===== src/rtl/chunked_addsub.sv =====
// chunked_addsub: multi-cycle adder/subtractor that processes CHUNK bits per clock.
// It starts with the least significant chunk, and the carry between chunks is registered.
//
// Parameters:
//   WIDTH  operand/result width in bits
//   CHUNK  bits summed per cycle; WIDTH must be a multiple of CHUNK
//
// Ports:
//   clk    rising-edge clock
//   rst_n  asynchronous active-low reset
//   start  request; accepted in IDLE or DONE
//   sub    0 = a+b, 1 = a-b (sampled with start)
//   a, b   operands (sampled with start)
//   busy   high while chunks are being processed (RUN)
//   done   one-cycle pulse when s/cout/ovf are updated
//   s      registered result, held until the next completion
//   cout   carry out; for subtraction 1 = no borrow (a >= b unsigned)
//   ovf    signed two's-complement overflow
//
// Optional build macro SATURATE_EN: clamps s to the signed max/min on overflow.
// With the macro defined, cout and ovf still describe the unclamped result.
module chunked_addsub #(
    parameter int WIDTH = 8,
    parameter int CHUNK = 2
) (
    input  logic             clk,
    input  logic             rst_n,
    input  logic             start,
    input  logic             sub,
    input  logic [WIDTH-1:0] a,
    input  logic [WIDTH-1:0] b,
    output logic             busy,
    output logic             done,
    output logic [WIDTH-1:0] s,
    output logic             cout,
    output logic             ovf
);

    localparam int NCHUNK = WIDTH / CHUNK;
    localparam int CW     = (NCHUNK > 1) ? $clog2(NCHUNK) : 1;

    localparam logic [1:0] S_IDLE = 2'd0;
    localparam logic [1:0] S_RUN  = 2'd1;
    localparam logic [1:0] S_DONE = 2'd2;

    logic [1:0]       state_q;
    logic [WIDTH-1:0] a_sh_q, b_sh_q, acc_q;
    logic             carry_q;
    logic [CW-1:0]    cnt_q;
    logic             a_msb_q, b_msb_q;
    logic [WIDTH-1:0] s_q;
    logic             cout_q, ovf_q;

    logic [CHUNK:0]   sum;
    logic [WIDTH-1:0] r_ext;
    logic [WIDTH-1:0] acc_next;
    logic             last;
    logic             ovf_next;
    logic [WIDTH-1:0] s_next;

    always_comb begin
        sum      = {1'b0, a_sh_q[CHUNK-1:0]} + {1'b0, b_sh_q[CHUNK-1:0]}
                 + {{CHUNK{1'b0}}, carry_q};
        r_ext    = WIDTH'(sum[CHUNK-1:0]);
        // The new chunk enters the accumulator at its top bits. After NCHUNK shifts,
        // the first chunk is in the LSBs.
        acc_next = (acc_q >> CHUNK) | (r_ext << (WIDTH - CHUNK));
        last     = (cnt_q == CW'(NCHUNK - 1));
        // Overflow: the operands have equal signs and the result sign differs.
        ovf_next = (a_msb_q == b_msb_q) && (acc_next[WIDTH-1] != a_msb_q);
`ifdef SATURATE_EN
        if (ovf_next) begin
            s_next = a_msb_q ? {1'b1, {(WIDTH-1){1'b0}}} : {1'b0, {(WIDTH-1){1'b1}}};
        end else begin
            s_next = acc_next;
        end
`else
        s_next   = acc_next;
`endif
    end

    always_ff @(posedge clk or negedge rst_n) begin
        if (!rst_n) begin
            state_q <= S_IDLE;
            a_sh_q  <= '0;
            b_sh_q  <= '0;
            acc_q   <= '0;
            carry_q <= 1'b0;
            cnt_q   <= '0;
            a_msb_q <= 1'b0;
            b_msb_q <= 1'b0;
            s_q     <= '0;
            cout_q  <= 1'b0;
            ovf_q   <= 1'b0;
        end else begin
            case (state_q)
                S_IDLE, S_DONE: begin
                    if (start) begin
                        // Subtraction is a + ~b + 1; the +1 is the initial carry.
                        a_sh_q  <= a;
                        b_sh_q  <= sub ? ~b : b;
                        acc_q   <= '0;
                        carry_q <= sub;
                        cnt_q   <= '0;
                        a_msb_q <= a[WIDTH-1];
                        b_msb_q <= sub ? ~b[WIDTH-1] : b[WIDTH-1];
                        state_q <= S_RUN;
                    end else begin
                        state_q <= S_IDLE;
                    end
                end
                S_RUN: begin
                    a_sh_q  <= a_sh_q >> CHUNK;
                    b_sh_q  <= b_sh_q >> CHUNK;
                    acc_q   <= acc_next;
                    carry_q <= sum[CHUNK];
                    cnt_q   <= cnt_q + CW'(1);
                    if (last) begin
                        s_q     <= s_next;
                        cout_q  <= sum[CHUNK];
                        ovf_q   <= ovf_next;
                        state_q <= S_DONE;
                    end
                end
                default: state_q <= S_IDLE;
            endcase
        end
    end

    assign busy = (state_q == S_RUN);
    assign done = (state_q == S_DONE);
    assign s    = s_q;
    assign cout = cout_q;
    assign ovf  = ovf_q;

endmodule

===== config.mk =====
export PLATFORM = ihp-sg13g2
export DESIGN_NAME = chunked_addsub
export DESIGN_NICKNAME = d
export VERILOG_FILES = /design/src/rtl/chunked_addsub.sv
export SDC_FILE = /design/constraint.sdc
export NUM_CORES = 1
export LEC_CHECK = 0
export BUFFER_PORTS_ARGS = -buffer_cell sg13g2_buf_4
export CAP_MARGIN = 20
export CORE_MARGIN = 20
export CORE_UTILIZATION = 51
export CTS_BUF_LIST = sg13g2_buf_4
export DETAILED_ROUTE_END_ITERATION = 12
export GPL_ROUTABILITY_DRIVEN = 0
export GPL_TIMING_DRIVEN = 0
export HOLD_SLACK_MARGIN = 0.08
export MAX_ROUTING_LAYER = Metal4
export PLACE_DENSITY = 0.87
export SYNTH_ARGS = -nofsm -noshare
export SYNTH_HDL_FRONTEND = slang
export SYNTH_SLANG_ARGS = --single-unit

===== constraint.sdc =====
create_clock -name clk -period 0.9 [get_ports clk]
set_input_delay 0.09 -clock clk [delete_from_list [all_inputs] [get_ports clk]]
set_output_delay 0.09 -clock clk [all_outputs]
set_load 0.02 [all_outputs]

=== After elaboration in Yosys (flattened, before gate mapping) ===
Cells that the tools add are included.

* Logic and storage cells: 46
* Input port bits: 20
* Output and inout bits: 12
* Register bits after elaboration: 41
* Bits in writable memories: 0
* Memory bits (read-only): 0
* Memories kept: 0
* Latch bits: 0

* Add/sub/neg operators: 3
* Eq/ne operators: 7
* Shift operators: 0
* Magnitude comparators: 0
* Muxes and demuxes: 15
* Bitwise logic cells: 3
* Multipliers: 0
* Div/mod/pow operators: 0
* Reduce and logical (&&, ||, !) cells: 7

{| class="wikitable"
|+ Operators with widths
! kind !! count
|-
| 8-bit case mux with 2 select lines || 3
|-
| 8-bit 2-to-1 mux || 4
|-
| 8-bit inverter || 1
|-
| 6-bit by 8-bit OR with 8-bit output || 1
|-
| 2-bit case mux with 2 select lines || 2
|-
| 2-bit AND reduction || 3
|-
| 2-bit equality test, second input constant || 2
|-
| 2-bit 2-to-1 mux || 2
|-
| 2-bit by 2-bit adder with 3-bit output || 1
|-
| 3-bit by 1-bit adder with 3-bit output || 1
|-
| 1-bit 2-to-1 mux || 3
|-
| 2-bit by 1-bit adder with 2-bit output, second input constant || 1
|-
| 2-bit by 1-bit equality test with 1-bit output, second input constant || 1
|-
| 2-bit zero test || 1
|-
| 2-bit by 1-bit != test with 1-bit output, second input constant || 1
|-
| 2-bit != test, second input constant || 1
|-
| 1-bit case mux with 2 select lines || 1
|-
| 2-bit nonzero test || 1
|-
| 2-bit OR reduction || 1
|-
| 1-bit equality test || 1
|-
| 1-bit logical AND || 1
|-
| 1-bit != test || 1
|-
| 1-bit inverter || 1
|}

=== Depth between registers and ports, before layout ===
Gate-level depths: netlist of the first run.

* Word-level depth: 5
* Depth in mapped cells: 6
* Mapped depth without buffers: 5

=== Worst setup path before layout of the first run ===
No wires, ideal clock.

* Path kind: register to register
* From: register state_q[1]
* To: register ovf_q (netlist: ovf)
* Arrival: 0.719 ns
* Stages on the path, launching flop included: 6
* Slack: 0.062 ns
* Clock period less this slack: 0.838 ns
* Buffers on the path: 1
* Cell sequence: dfrbpq_1 > nand2b_2 > or2_1 > buf_4 > or4_1 > nand3_1

* Word-level cells in the longest chain between the ends: 2

{| class="wikitable"
|+ Ends and longest elaborated chain
! what !! line !! source
|-
| start, declared || 46 || <nowiki>logic [1:0] state_q;</nowiki>
|-
| start signal, assigned || 84 || <nowiki>state_q <= S_IDLE;</nowiki>
|-
| start signal, assigned || 107 || <nowiki>state_q <= S_RUN;</nowiki>
|-
| start signal, assigned || 109 || <nowiki>state_q <= S_IDLE;</nowiki>
|-
| 2-bit by 1-bit equality test with 1-bit output || 96 || <nowiki>case (state_q)</nowiki>
|-
| 2-bit AND reduction (no line) || - ||
|-
| end signal, assigned || 121 || <nowiki>ovf_q <= ovf_next;</nowiki>
|-
| end, declared || 52 || <nowiki>logic cout_q, ovf_q;</nowiki>
|}

No other way between the ends.
A chain may end at the register's enable or synchronous reset.

=== Final worst setup path of the first run ===
* From: register state_q[1]
* To: register s_q[3] (netlist: s[3])

* Word-level cells in the longest chain between the ends: 2

{| class="wikitable"
|+ Ends and longest elaborated chain
! what !! line !! source
|-
| 2-bit by 1-bit equality test with 1-bit output || 96 ||
|-
| 2-bit AND reduction (no line) || - ||
|-
| end signal, assigned || 119 || <nowiki>s_q <= s_next;</nowiki>
|-
| end, declared || 51 || <nowiki>logic [WIDTH-1:0] s_q;</nowiki>
|}

No other way between the ends.

==> results.py, run 1 <==
metrics = {
    "power_and_ir_drop": {
        "power_density_nw_per_um2": 1670,
        "p_int_mw": 5.34,
        "p_switching_mw": 1.94,
        "seq_power_share_pct": 52.3,
        "clockPowerShare_pct": 10.2,
        "leakagePower_nw": 137,
        "comb_power_share_pct": 37.5,
        "switching_share_pct": 26.7,
        "ir_drop_mv": 10.7,
    },
    "clocking": {
        "cts_buffer_depth": 2,
        "clock_latency_ns": 0.23,
        "cts-root-buf": "buf_4",
        "cts_tree": "built",
        "cts_max_level": 3,
        "cts.sinks": 39,
        "cts_buffers": 9,
        "cts.clk_slew.worst_paths_ns": 0.04,
    },
    "place": {
        "dp_hpwl_microns": 4200,
        "dpl.cell_count": 204,
        "placed_area_sq_um": 3690,
        "numPortBuffers": 30,
    },
    "synthesis": {
        "syn_area_sq_um": 3160,
        "yosysSeqAreaShare_pct": 60.6,
        "syn_nets": 180,
        "ys_types": 23,
        "yosys_warnings": 1,
        "synth_seq_cells": 39,
        "avgSynthCellArea_sq_um": 19.7,
        "syn_inst": 160,
    },
    "sta": {
        "setup_violations": 18,
        "fin_skew_ns": 0.00669,
        "fmax_ghz": 1.05,
        "hold_viol": 0,
        "post-route-min-period_ns": 0.956,
        "drv_fanout": 0,
        "setup_ws_ns": -0.0556,
        "finalCritPeriodShare_pct": 106,
        "tightest_slew_ns": 0.247,
        "rsz0062_at_grt": "true",
        "slew_viol_final": 0,
        "maxSlewHeadroom_pct": 90.1,
    },
    "grt": {
        "grt_usage_pct": 9.08,
        "first_global_vias": 1529,
        "grt_max_degree": 9,
        "grt_pass1_wl_microns": 9990,
        "grt_antenna_before_repair": 0,
        "grt_overflow": 0,
    },
    "route": {
        "ant_nets": 0,
        "vias": 1399,
        "drtIter0Drc": 80,
        "via_per_inst": 5.85,
        "wl_microns": 6260,
        "first_pass_iters": 4,
        "metal2Wirelength_microns": 3400,
        "wl_metal3_microns": 2740,
        "wl_metal4_microns": 121,
        "drc": 0,
        "post_drt_wl_per_cell_microns": 26.2,
    },
    "final_layout": {
        "fin_util_pct": 73.7,
        "stdcell_area_sq_um": 4360,
        "fillers": 245,
        "drive_gt1_share_pct": 33.9,
        "syn_to_final_growth_pct": 38.1,
        "nets": 260,
        "final_cell_count_no_fill": 239,
        "antennaDiodeCount": 0,
    },
    "critical_path": {
        "critPathRequiredTime_ns": 1.00,
        "cp.arrival_ns": 1.06,
        "path_buf_inv": 3,
        "slowest_stage": "dfrbpq_1",
        "start_kind": "flop",
        "worstPathCellList": "nand2b_2 -> or2_1 -> buf_8 -> buf_16 -> buf_16 -> mux2_1",
        "critPathTopFamily": "simple AND/OR/NAND/NOR gates",
        "worstSetupPathType": "reg2reg",
        "crit_path_end_kind": "flop",
        "cp_common_cell": "buf_16",
        "cpPeakStageDelay_ns": 0.19,
        "worstPathMaxFanout": 8,
    },
    "floorplanning": {
        "die_area_sq_um": 14100,
        "placementRows": 20,
        "start_util_pct": 53.3,
        "die_w_microns": 119,
        "nWellTaps": 0,
        "pin_count": 32,
        "fp.dieH_microns": 119,
        "core_area_sq_um": 5910,
    },
    "hold_path": {
        "hold_class": "in2reg",
    },
    "outcome": {
        "status": "finished, violations left",
        "violations": "negative setup slack",
    },
    "flow_run": {
        "maxCapViolCount": 0,
    },
}
[cells in the mapped netlist, drive strengths merged]
library cell | n | area share [%]
xor2 | 7 | 3.2
inv | 10 | 1.7
nor2 | 2 | 0.58
nand2b | 2 | 0.75
nor2b | 2 | 0.58
or4 | 1 | 0.46
or2 | 3 | 0.86
o21ai | 9 | 2.6
nand3 | 3 | 0.86
nand2 | 34 | 7.8
a21oi | 1 | 0.29
dfrbpq | 39 | 61
nor3 | 1 | 0.29
mux2 | 8 | 4.6
xnor2 | 4 | 1.8
and3 | 1 | 0.40
a21o | 3 | 1.2
buf | 9 | 4.1
a22oi | 21 | 7.2
[logic make-up (layout without fill, tap and decap cells)]
| logic type | after synthesis | in the layout | synth area share (%) |
|---|---|---|---|
| XOR/XNOR | 11 | 11 | 5.06 |
| flip-flops | 39 | 39 | 60.6 |
| buffers and inverters | 19 | 98 | 5.87 |
| AO/OA/AOI/OAI | 34 | 34 | 11.3 |
| AND/OR/NAND/NOR | 49 | 49 | 12.6 |
| multiplexers | 8 | 8 | 4.60 |
[sequential cells by signal (all words and copies together), names as in the netlist]
name     flops
cnt_q        2
cout         1
a_msb_q      1
carry_q      1
acc_q        6
state_q      2
a_sh_q       8
b_sh_q       8
s            8
b_msb_q      1
ovf          1
[worst register-to-register path, stage by stage, from the launching register on]
cell	delay, ns
dfrbpq_1	0.19
nand2b_2	0.14
or2_1	0.15
buf_8	0.09
buf_16	0.07
buf_16	0.07
mux2_1	0.13
[through the flow]
step / setup TNS [ns] / hold slack, ns / power [mW] / setup WS [ns]
final: -0.293 / 0.115 / 7.28 / -0.0556
after global placement: -0.464 / 0.276 / 5.61 / -0.0321
after CTS: -0.00657 / 0.104 / 6.79 / -0.00656
after detailed placement: -8.46 / 0.281 / 5.78 / -0.395
after global routing: -1.72 / 0.0976 / 7.66 / -0.106
after floorplan: 0 / 0.187 / 5.01 / 0.0618
[per-layer routing]
layer / share of wire [%] / vias up / GRT usage (%)
Metal5: 0 / - / -
Metal4: 1.9 / 0 / 0.445
Metal3: 44 / 19 / 9.94
Metal2: 54 / 644 / 16.5
Metal1: - / 736 / -
[power groups by stage]
stage               registers [mW]  logic (mW)  clock network (mW)
floorplan                     3.78        1.22                   0
global placement              3.74        1.87                   0
detailed placement            3.77        2.01                   0
CTS                           3.75        2.28               0.761
global route                  3.86        2.98               0.824
finish                        3.81        2.73               0.745
[worst paths after layout]
check / cells past startpoint / slack, ns / startpoint / to
worst max-delay path: 6 / -0.06 / state_q[1] / s[3]
worst min-delay path: 4 / 0.11 / b[6] / b_sh_q[6]
worst max register to register: 6 / -0.06 / state_q[1] / s[3]
worst min register to register: 2 / 0.29 / a_sh_q[5] / a_sh_q[5]
max in group asynchronous: 3 / 0.36 / rst_n / s[0]
min in group asynchronous: 2 / 0.22 / rst_n / carry_q
[layout by cell type, fill, tap and decap left out, drive strengths merged]
| cell | Yosys | layout |
|---|---|---|
| dfrbpq | 39 | 39 |
| nor2b | 2 | 2 |
| o21ai | 9 | 9 |
| a22oi | 21 | 21 |
| nand2b | 2 | 2 |
| nand2 | 34 | 34 |
| mux2 | 8 | 8 |
| buf | 9 | 79 |
| nor2 | 2 | 2 |
| nand3 | 3 | 3 |
| or2 | 3 | 3 |
| a21o | 3 | 3 |
| dlygate4sd3 | 0 | 8 |
| inv | 10 | 11 |
| xnor2 | 4 | 4 |
| or4 | 1 | 1 |
| and3 | 1 | 1 |
| nor3 | 1 | 1 |
| xor2 | 7 | 7 |
| a21oi | 1 | 1 |
[repair_timing]
item | CTS | global route
resized for setup | 18 | 30
hold buffers | 8 | 0
endpoints found under the setup margin | 33 | 35
hold endpoints to repair | 9 | 0
pin swaps | 2 | 12
setup buffers | 17 | 5
[layout make-up]
cell class / instances / area, sq um / area share [%]
clock buffers: 9 / 131 / 3.00
flip-flops and latches: 39 / 1920 / 44.1
clock inverters: 1 / 5.44 / 0.125
plain buffers: 8 / 167 / 3.83
multi-input cells: 102 / 1120 / 25.7
repair buffers: 70 / 960 / 22.0
inverters: 10 / 56.2 / 1.29
Note: power is estimated with default switching activity, not from simulation.
==> run 2: changes to the inputs <==
--- a/config.mk
+++ b/config.mk
@@ -8,14 +8,14 @@
 export BUFFER_PORTS_ARGS = -buffer_cell sg13g2_buf_4
 export CAP_MARGIN = 20
 export CORE_MARGIN = 20
-export CORE_UTILIZATION = 51
+export CORE_UTILIZATION = 59
 export CTS_BUF_LIST = sg13g2_buf_4
 export DETAILED_ROUTE_END_ITERATION = 12
 export GPL_ROUTABILITY_DRIVEN = 0
 export GPL_TIMING_DRIVEN = 0
 export HOLD_SLACK_MARGIN = 0.08
 export MAX_ROUTING_LAYER = Metal4
-export PLACE_DENSITY = 0.87
+export PLACE_DENSITY = 0.94
 export SYNTH_ARGS = -nofsm -noshare
 export SYNTH_HDL_FRONTEND = slang
 export SYNTH_SLANG_ARGS = --single-unit
==> constraint.sdc (replaced) <==
create_clock -name clk -period 1.1 [get_ports clk]
set_input_delay 0.11 -clock clk [delete_from_list [all_inputs] [get_ports clk]]
set_output_delay 0.11 -clock clk [all_outputs]
set_load 0.02 [all_outputs]
==> run 2 against run 1 <==
  * The run now ends clean
  * Maximum frequency decreased by 5.3%
  * Final cell count decreased by 7.9%
  * Sequential share of layout area increased by 4.4 points
  * Power decreased by 26%
  * Highest routed layer unchanged
  * Core utilization increased by 5.8 points
  * Via count decreased by 5.0%
  * Sequential cell count unchanged
  * Non-clock buffer count decreased by 19
  * Critical path depth unchanged
  * Routed wire length decreased by 9.1%
  * Worst setup slack improved by 0.15 ns
  * Sequential power decreased by 19%
==> results.py, run 2 (synthesis results as in run 1) <==
metrics = {
    "final_layout": {
        "fillers": 166,
        "stdcell_area_sq_um": 3940,
        "multi_input_area_sq_um": 1060,
        "fin_util_pct": 79.4,
        "syn_to_final_growth_pct": 25.0,
        "mostFrequentLayoutCells": "buf_4 (43), dfrbpq_1 (38), nand2_1 (33)",
        "nets": 241,
        "drive_gt1_share_pct": 26.8,
        "final-seq-area_sq_um": 1910,
        "final_cell_count_no_fill": 220,
        "antennaDiodeCount": 0,
        "final_common_cell": "buf_4",
    },
    "grt": {
        "grt_max_degree": 9,
        "grt_usage_pct": 9.22,
        "grt_antenna_before_repair": 0,
        "grt_overflow": 0,
        "first_global_vias": 1469,
        "grt_pass1_wl_microns": 9140,
    },
    "sta": {
        "fin_skew_ns": 0.00590,
        "finalSetupTns_ns": 0,
        "maxSlewHeadroom_pct": 90.6,
        "drv_fanout": 0,
        "finalCritPeriodShare_pct": 91.7,
        "post-route-min-period_ns": 1.01,
        "tightest_slew_ns": 0.235,
        "rsz0062_at_grt": "false",
        "setup_ws_ns": 0.0911,
        "setup_violations": 0,
        "slew_viol_final": 0,
        "hold_viol": 0,
        "fmax_ghz": 0.991,
    },
    "critical_path": {
        "reg2reg_depth": 6,
        "start_kind": "flop",
        "timing.rr.start": "state_q[1]",
        "reg2reg_to": "s[3]",
        "worstPathCellList": "nand2b_2 -> or2_1 -> buf_4 -> buf_8 -> buf_2 -> mux2_1",
        "cpPeakStageDelay_ns": 0.18,
        "path_buf_inv": 3,
        "critPathTopFamily": "simple AND/OR/NAND/NOR gates",
        "slowest_stage": "dfrbpq_1",
        "worstPathMaxFanout": 8,
        "worstSetupPathType": "reg2reg",
        "crit_path_end_kind": "flop",
        "r2r_slack_ns": 0.09,
        "critPathRequiredTime_ns": 1.20,
        "cp.arrival_ns": 1.11,
    },
    "floorplanning": {
        "die_w_microns": 113,
        "placementRows": 18,
        "fp.dieH_microns": 113,
        "core_area_sq_um": 4960,
        "die_area_sq_um": 12800,
        "nWellTaps": 0,
        "start_util_pct": 63.6,
        "pin_count": 32,
    },
    "flow_run": {
        "maxCapViolCount": 0,
    },
    "route": {
        "wl_microns": 5690,
        "drtIter0Drc": 75,
        "first_pass_iters": 4,
        "via_per_inst": 6.04,
        "ant_nets": 0,
        "wl_metal3_microns": 2620,
        "post_drt_wl_per_cell_microns": 25.9,
        "drc": 0,
        "vias": 1329,
        "wl_metal4_microns": 191,
        "metal2Wirelength_microns": 2890,
    },
    "hold_path": {
        "hold_class": "in2reg",
        "min_path_cells": 3,
        "holdPathEnd": "a_sh_q[3]",
        "min_from": "a[3]",
    },
    "outcome": {
        "status": "finished, final reports clean",
    },
    "clocking": {
        "cts_tree": "built",
        "cts_buffers": 9,
        "clock_latency_ns": 0.22,
        "cts_buffer_depth": 2,
        "cts.clk_slew.worst_paths_ns": 0.04,
        "cts-root-buf": "buf_4",
        "cts_max_level": 3,
        "cts.sinks": 39,
    },
    "power_and_ir_drop": {
        "power_density_nw_per_um2": 1370,
        "leakagePower_nw": 102,
        "ir_drop_mv": 12.3,
    },
    "place": {
        "placed_area_sq_um": 3690,
        "dp_worst_setup_slack_ns": -0.193,
        "dp_hpwl_microns": 4410,
        "numPortBuffers": 30,
        "dpl.cell_count": 204,
    },
}
## run 2: area by class of cell
| class | instances | share of cell area (%) |
|---|---|---|
| clock inverter | 1 | 0.138 |
| sequential | 39 | 48.5 |
| buffer | 9 | 3.31 |
| clock buffer | 9 | 3.31 |
| inverter | 10 | 1.38 |
| timing repair buffer | 50 | 16.4 |
| multi-input combinational | 102 | 27.0 |
## run 2: routing by layer
| layer | share of wire (%) | up-vias | track usage [%] |
|---|---|---|---|
| Metal1 | - | 693 | - |
| Metal2 | 51 | 613 | 16.7 |
| Metal3 | 46 | 23 | 10.5 |
| Metal4 | 3.4 | 0 | 0 |
| Metal5 | 0 | - | - |
## run 2: what timing repair did
| item | CTS | global route |
|---|---|---|
| pin swaps | 1 | 1 |
| cloned | 0 | 0 |
| hold buffers | 3 | 1 |
| setup buffers | 1 | 1 |
| endpoints found under the hold margin | 3 | 1 |
| endpoints found under the setup margin | 18 | 24 |
| resized for setup | 4 | 8 |
## run 2: worst max-delay path by stage
stage               slack, ns        end  cells past startpoint       start
floorplan                0.26        ovf                      5  state_q[1]
global placement         0.16   cnt_q[0]                      6  state_q[0]
detailed placement      -0.19  b_sh_q[2]                      8  state_q[0]
CTS                      0.02  b_sh_q[2]                      8  state_q[0]
global route           0.0007   cnt_q[1]                      6  state_q[1]
finish                   0.09       s[3]                      6  state_q[1]
## run 2: worst min-delay path, cell delays in order
cell     delay, ns
buf_4         0.06
a22oi_1       0.06
nand2_1       0.05
## run 2: report_power, final
group          switching [mW]  internal [mW]
sequential              0.264           2.80
combinational           0.859          0.886
clock                   0.299          0.302
## run 2: metrics by stage
step | power, mW | hold slack [ns]
2_1_floorplan | 4.10 | 0.207
3_3_place_gp | 4.58 | 0.274
3_5_place_dp | 4.74 | 0.280
4_1_cts | 5.37 | 0.0809
5_1_grt | 5.71 | 0.0898
6_report | 5.42 | 0.0970
==> run 3: changes to the inputs <==
--- a/config.mk
+++ b/config.mk
@@ -9,7 +9,7 @@
 export CAP_MARGIN = 20
 export CORE_MARGIN = 20
 export CORE_UTILIZATION = 59
-export CTS_BUF_LIST = sg13g2_buf_4
+export CTS_BUF_LIST = sg13g2_buf_8
 export DETAILED_ROUTE_END_ITERATION = 12
 export GPL_ROUTABILITY_DRIVEN = 0
 export GPL_TIMING_DRIVEN = 0
==> constraint.sdc (replaced) <==
create_clock -name clk -period 1.1 [get_ports clk]
set_input_delay 0.275 -clock clk [delete_from_list [all_inputs] [get_ports clk]]
set_output_delay 0.275 -clock clk [all_outputs]
set_load 0.02 [all_outputs]
==> run 3 against run 2 <==
  * Via count increased by 0.90%
  * Worst setup slack got worse by 0.026 ns
  * Clock power increased by 58%
  * Global-route usage increased by 0.069 points
  * Core utilization increased by 0.66 points
  * Critical path depth increased by 2
  * Sequential cell count unchanged
  * Die area unchanged
  * Final cell count decreased by 0.45%
  * Combinational power about the same
  * Largest cell class unchanged
==> results.py, run 3 (synthesis results as in run 1) <==
metrics = {
    "outcome": {
        "status": "finished, final reports clean",
    },
    "clocking": {
        "ctsHoldBuffers": 0,
        "cts_buffers": 9,
        "clock_latency_ns": 0.17,
        "cts_buffer_depth": 2,
        "cts_tree": "built",
        "cts_max_level": 3,
        "cts.sinks": 39,
        "cts-root-buf": "buf_8",
        "cts.clk_slew.worst_paths_ns": 0.03,
    },
    "route": {
        "metal2Wirelength_microns": 2820,
        "drc": 0,
        "drtIter0Drc": 76,
        "first_pass_iters": 4,
        "via_per_inst": 6.12,
        "wl_metal4_microns": 145,
        "wl_microns": 5660,
        "top_layer_used": "Metal4",
        "ant_nets": 0,
        "post_drt_wl_per_cell_microns": 25.8,
        "vias": 1341,
        "wl_metal3_microns": 2700,
    },
    "grt": {
        "grt_pass1_wl_microns": 9120,
        "grt_usage_pct": 9.29,
        "grt_max_degree": 9,
        "grt_antenna_before_repair": 0,
        "first_global_vias": 1465,
        "grt_overflow": 0,
    },
    "critical_path": {
        "worstSetupPathType": "reg2reg",
        "worstPathCellList": "nor2b_1 -> buf_2 -> buf_4 -> nor2_2 -> buf_8 -> buf_4 -> nand2_1 -> nand2_1",
        "worstPathMaxFanout": 8,
        "crit_path_end_kind": "flop",
        "critPathRequiredTime_ns": 1.15,
        "cpPeakStageDelay_ns": 0.20,
        "slowest_stage": "dfrbpq_2",
        "start_kind": "flop",
        "cp.arrival_ns": 1.08,
        "r2r_slack_ns": 0.07,
    },
    "power_and_ir_drop": {
        "power_mw": 5.78,
        "power_density_nw_per_um2": 1450,
        "leakagePower_nw": 101,
        "ir_drop_mv": 18.2,
    },
    "final_layout": {
        "antennaDiodeCount": 0,
        "syn_to_final_growth_pct": 26.0,
        "fillers": 169,
        "mostFrequentLayoutCells": "dfrbpq_1 (38), nand2_1 (34), buf_4 (34)",
        "nets": 240,
        "final_common_cell": "dfrbpq_1",
        "final_cell_count_no_fill": 219,
        "drive_gt1_share_pct": 26.0,
    },
    "hold_path": {
        "hold_class": "reg2reg",
    },
    "sta": {
        "finalCritPeriodShare_pct": 94.1,
        "fmax_ghz": 0.966,
        "slew_viol_final": 0,
        "hold_viol": 0,
        "fin_skew_ns": 0.00293,
        "post-route-min-period_ns": 1.03,
        "hold_ws_ns": 0.286,
        "maxSlewHeadroom_pct": 90.5,
        "drv_fanout": 0,
        "tightest_slew_ns": 0.238,
        "setup_violations": 0,
    },
    "floorplanning": {
        "die_w_microns": 113,
        "die_area_sq_um": 12800,
        "core_area_sq_um": 4960,
        "fp.dieH_microns": 113,
        "start_util_pct": 63.6,
        "pin_count": 32,
        "nWellTaps": 0,
        "placementRows": 18,
    },
    "place": {
        "dp_hpwl_microns": 4410,
        "dpl.cell_count": 204,
        "numPortBuffers": 30,
    },
    "flow_run": {
        "maxCapViolCount": 0,
    },
}
run 3: changes by cell type in the layout (fill, tap and decap cells not counted), sizes merged:
cell and change:
dlygate4sd3 -4, buf +3
run 3: through the flow:
stage	setup WS [ns]	setup TNS [ns]	utilization (%)	area [sq um]
final	0.0651	0	80.1	3980
after global routing	-0.00988	-0.00988	80.1	3980
after CTS	0.0172	0	79.1	3930
after detailed placement	-0.350	-6.06	74.4	3690
after global placement	0.0113	0	72.3	3590
after floorplan	0.192	0	-	3160
run 3: final cells by class:
class / count / area [sq um] / share of cell area [%]
buffer: 9 / 131 / 3.29
clock buffer: 9 / 212 / 5.34
clock inverter: 1 / 5.44 / 0.137
inverter: 10 / 56.2 / 1.41
multi-input combinational: 102 / 1060 / 26.7
sequential: 39 / 1910 / 48.1
timing repair buffer: 49 / 599 / 15.1
run 3: path summary, 6_finish.rpt:
| kind | depth (start not counted) | end | startpoint |
|---|---|---|---|
| setup / recovery | 8 | b_sh_q[2] | state_q[0] |
| hold / removal | 2 | s[7] | s[7] |
| min in group asynchronous | 2 | b_sh_q[2] | rst_n |
| setup reg to reg | 8 | b_sh_q[2] | state_q[0] |
| hold reg to reg | 2 | s[7] | s[7] |
| max in group asynchronous | 3 | acc_q[2] | rst_n |
run 3: worst max-delay path: cells and delay by family, from the launching register on:
| family | cells | cell delay [ns] |
|---|---|---|
| flip-flops | 1 | 0.20 |
| buffers and inverters | 4 | 0.41 |
| AND/OR/NAND/NOR | 4 | 0.31 |
run 3: per-layer routing:
layer	track usage, %	vias to the layer above
Metal1	-	691
Metal2	16.3	627
Metal3	10.9	23
Metal4	0.191	0
Metal5	-	-
run 3: where the power goes:
group	internal, mW	switching (mW)
clock	0.602	0.349
combinational	0.887	0.868
sequential	2.81	0.262
run 3: repair_timing:
| item | CTS | global route |
|---|---|---|
| endpoints found under the setup margin | 18 | 24 |
| cloned | 0 | 0 |
| setup buffers | 1 | 4 |
| pin swaps | 1 | 1 |
| resized for setup | 4 | 6 |
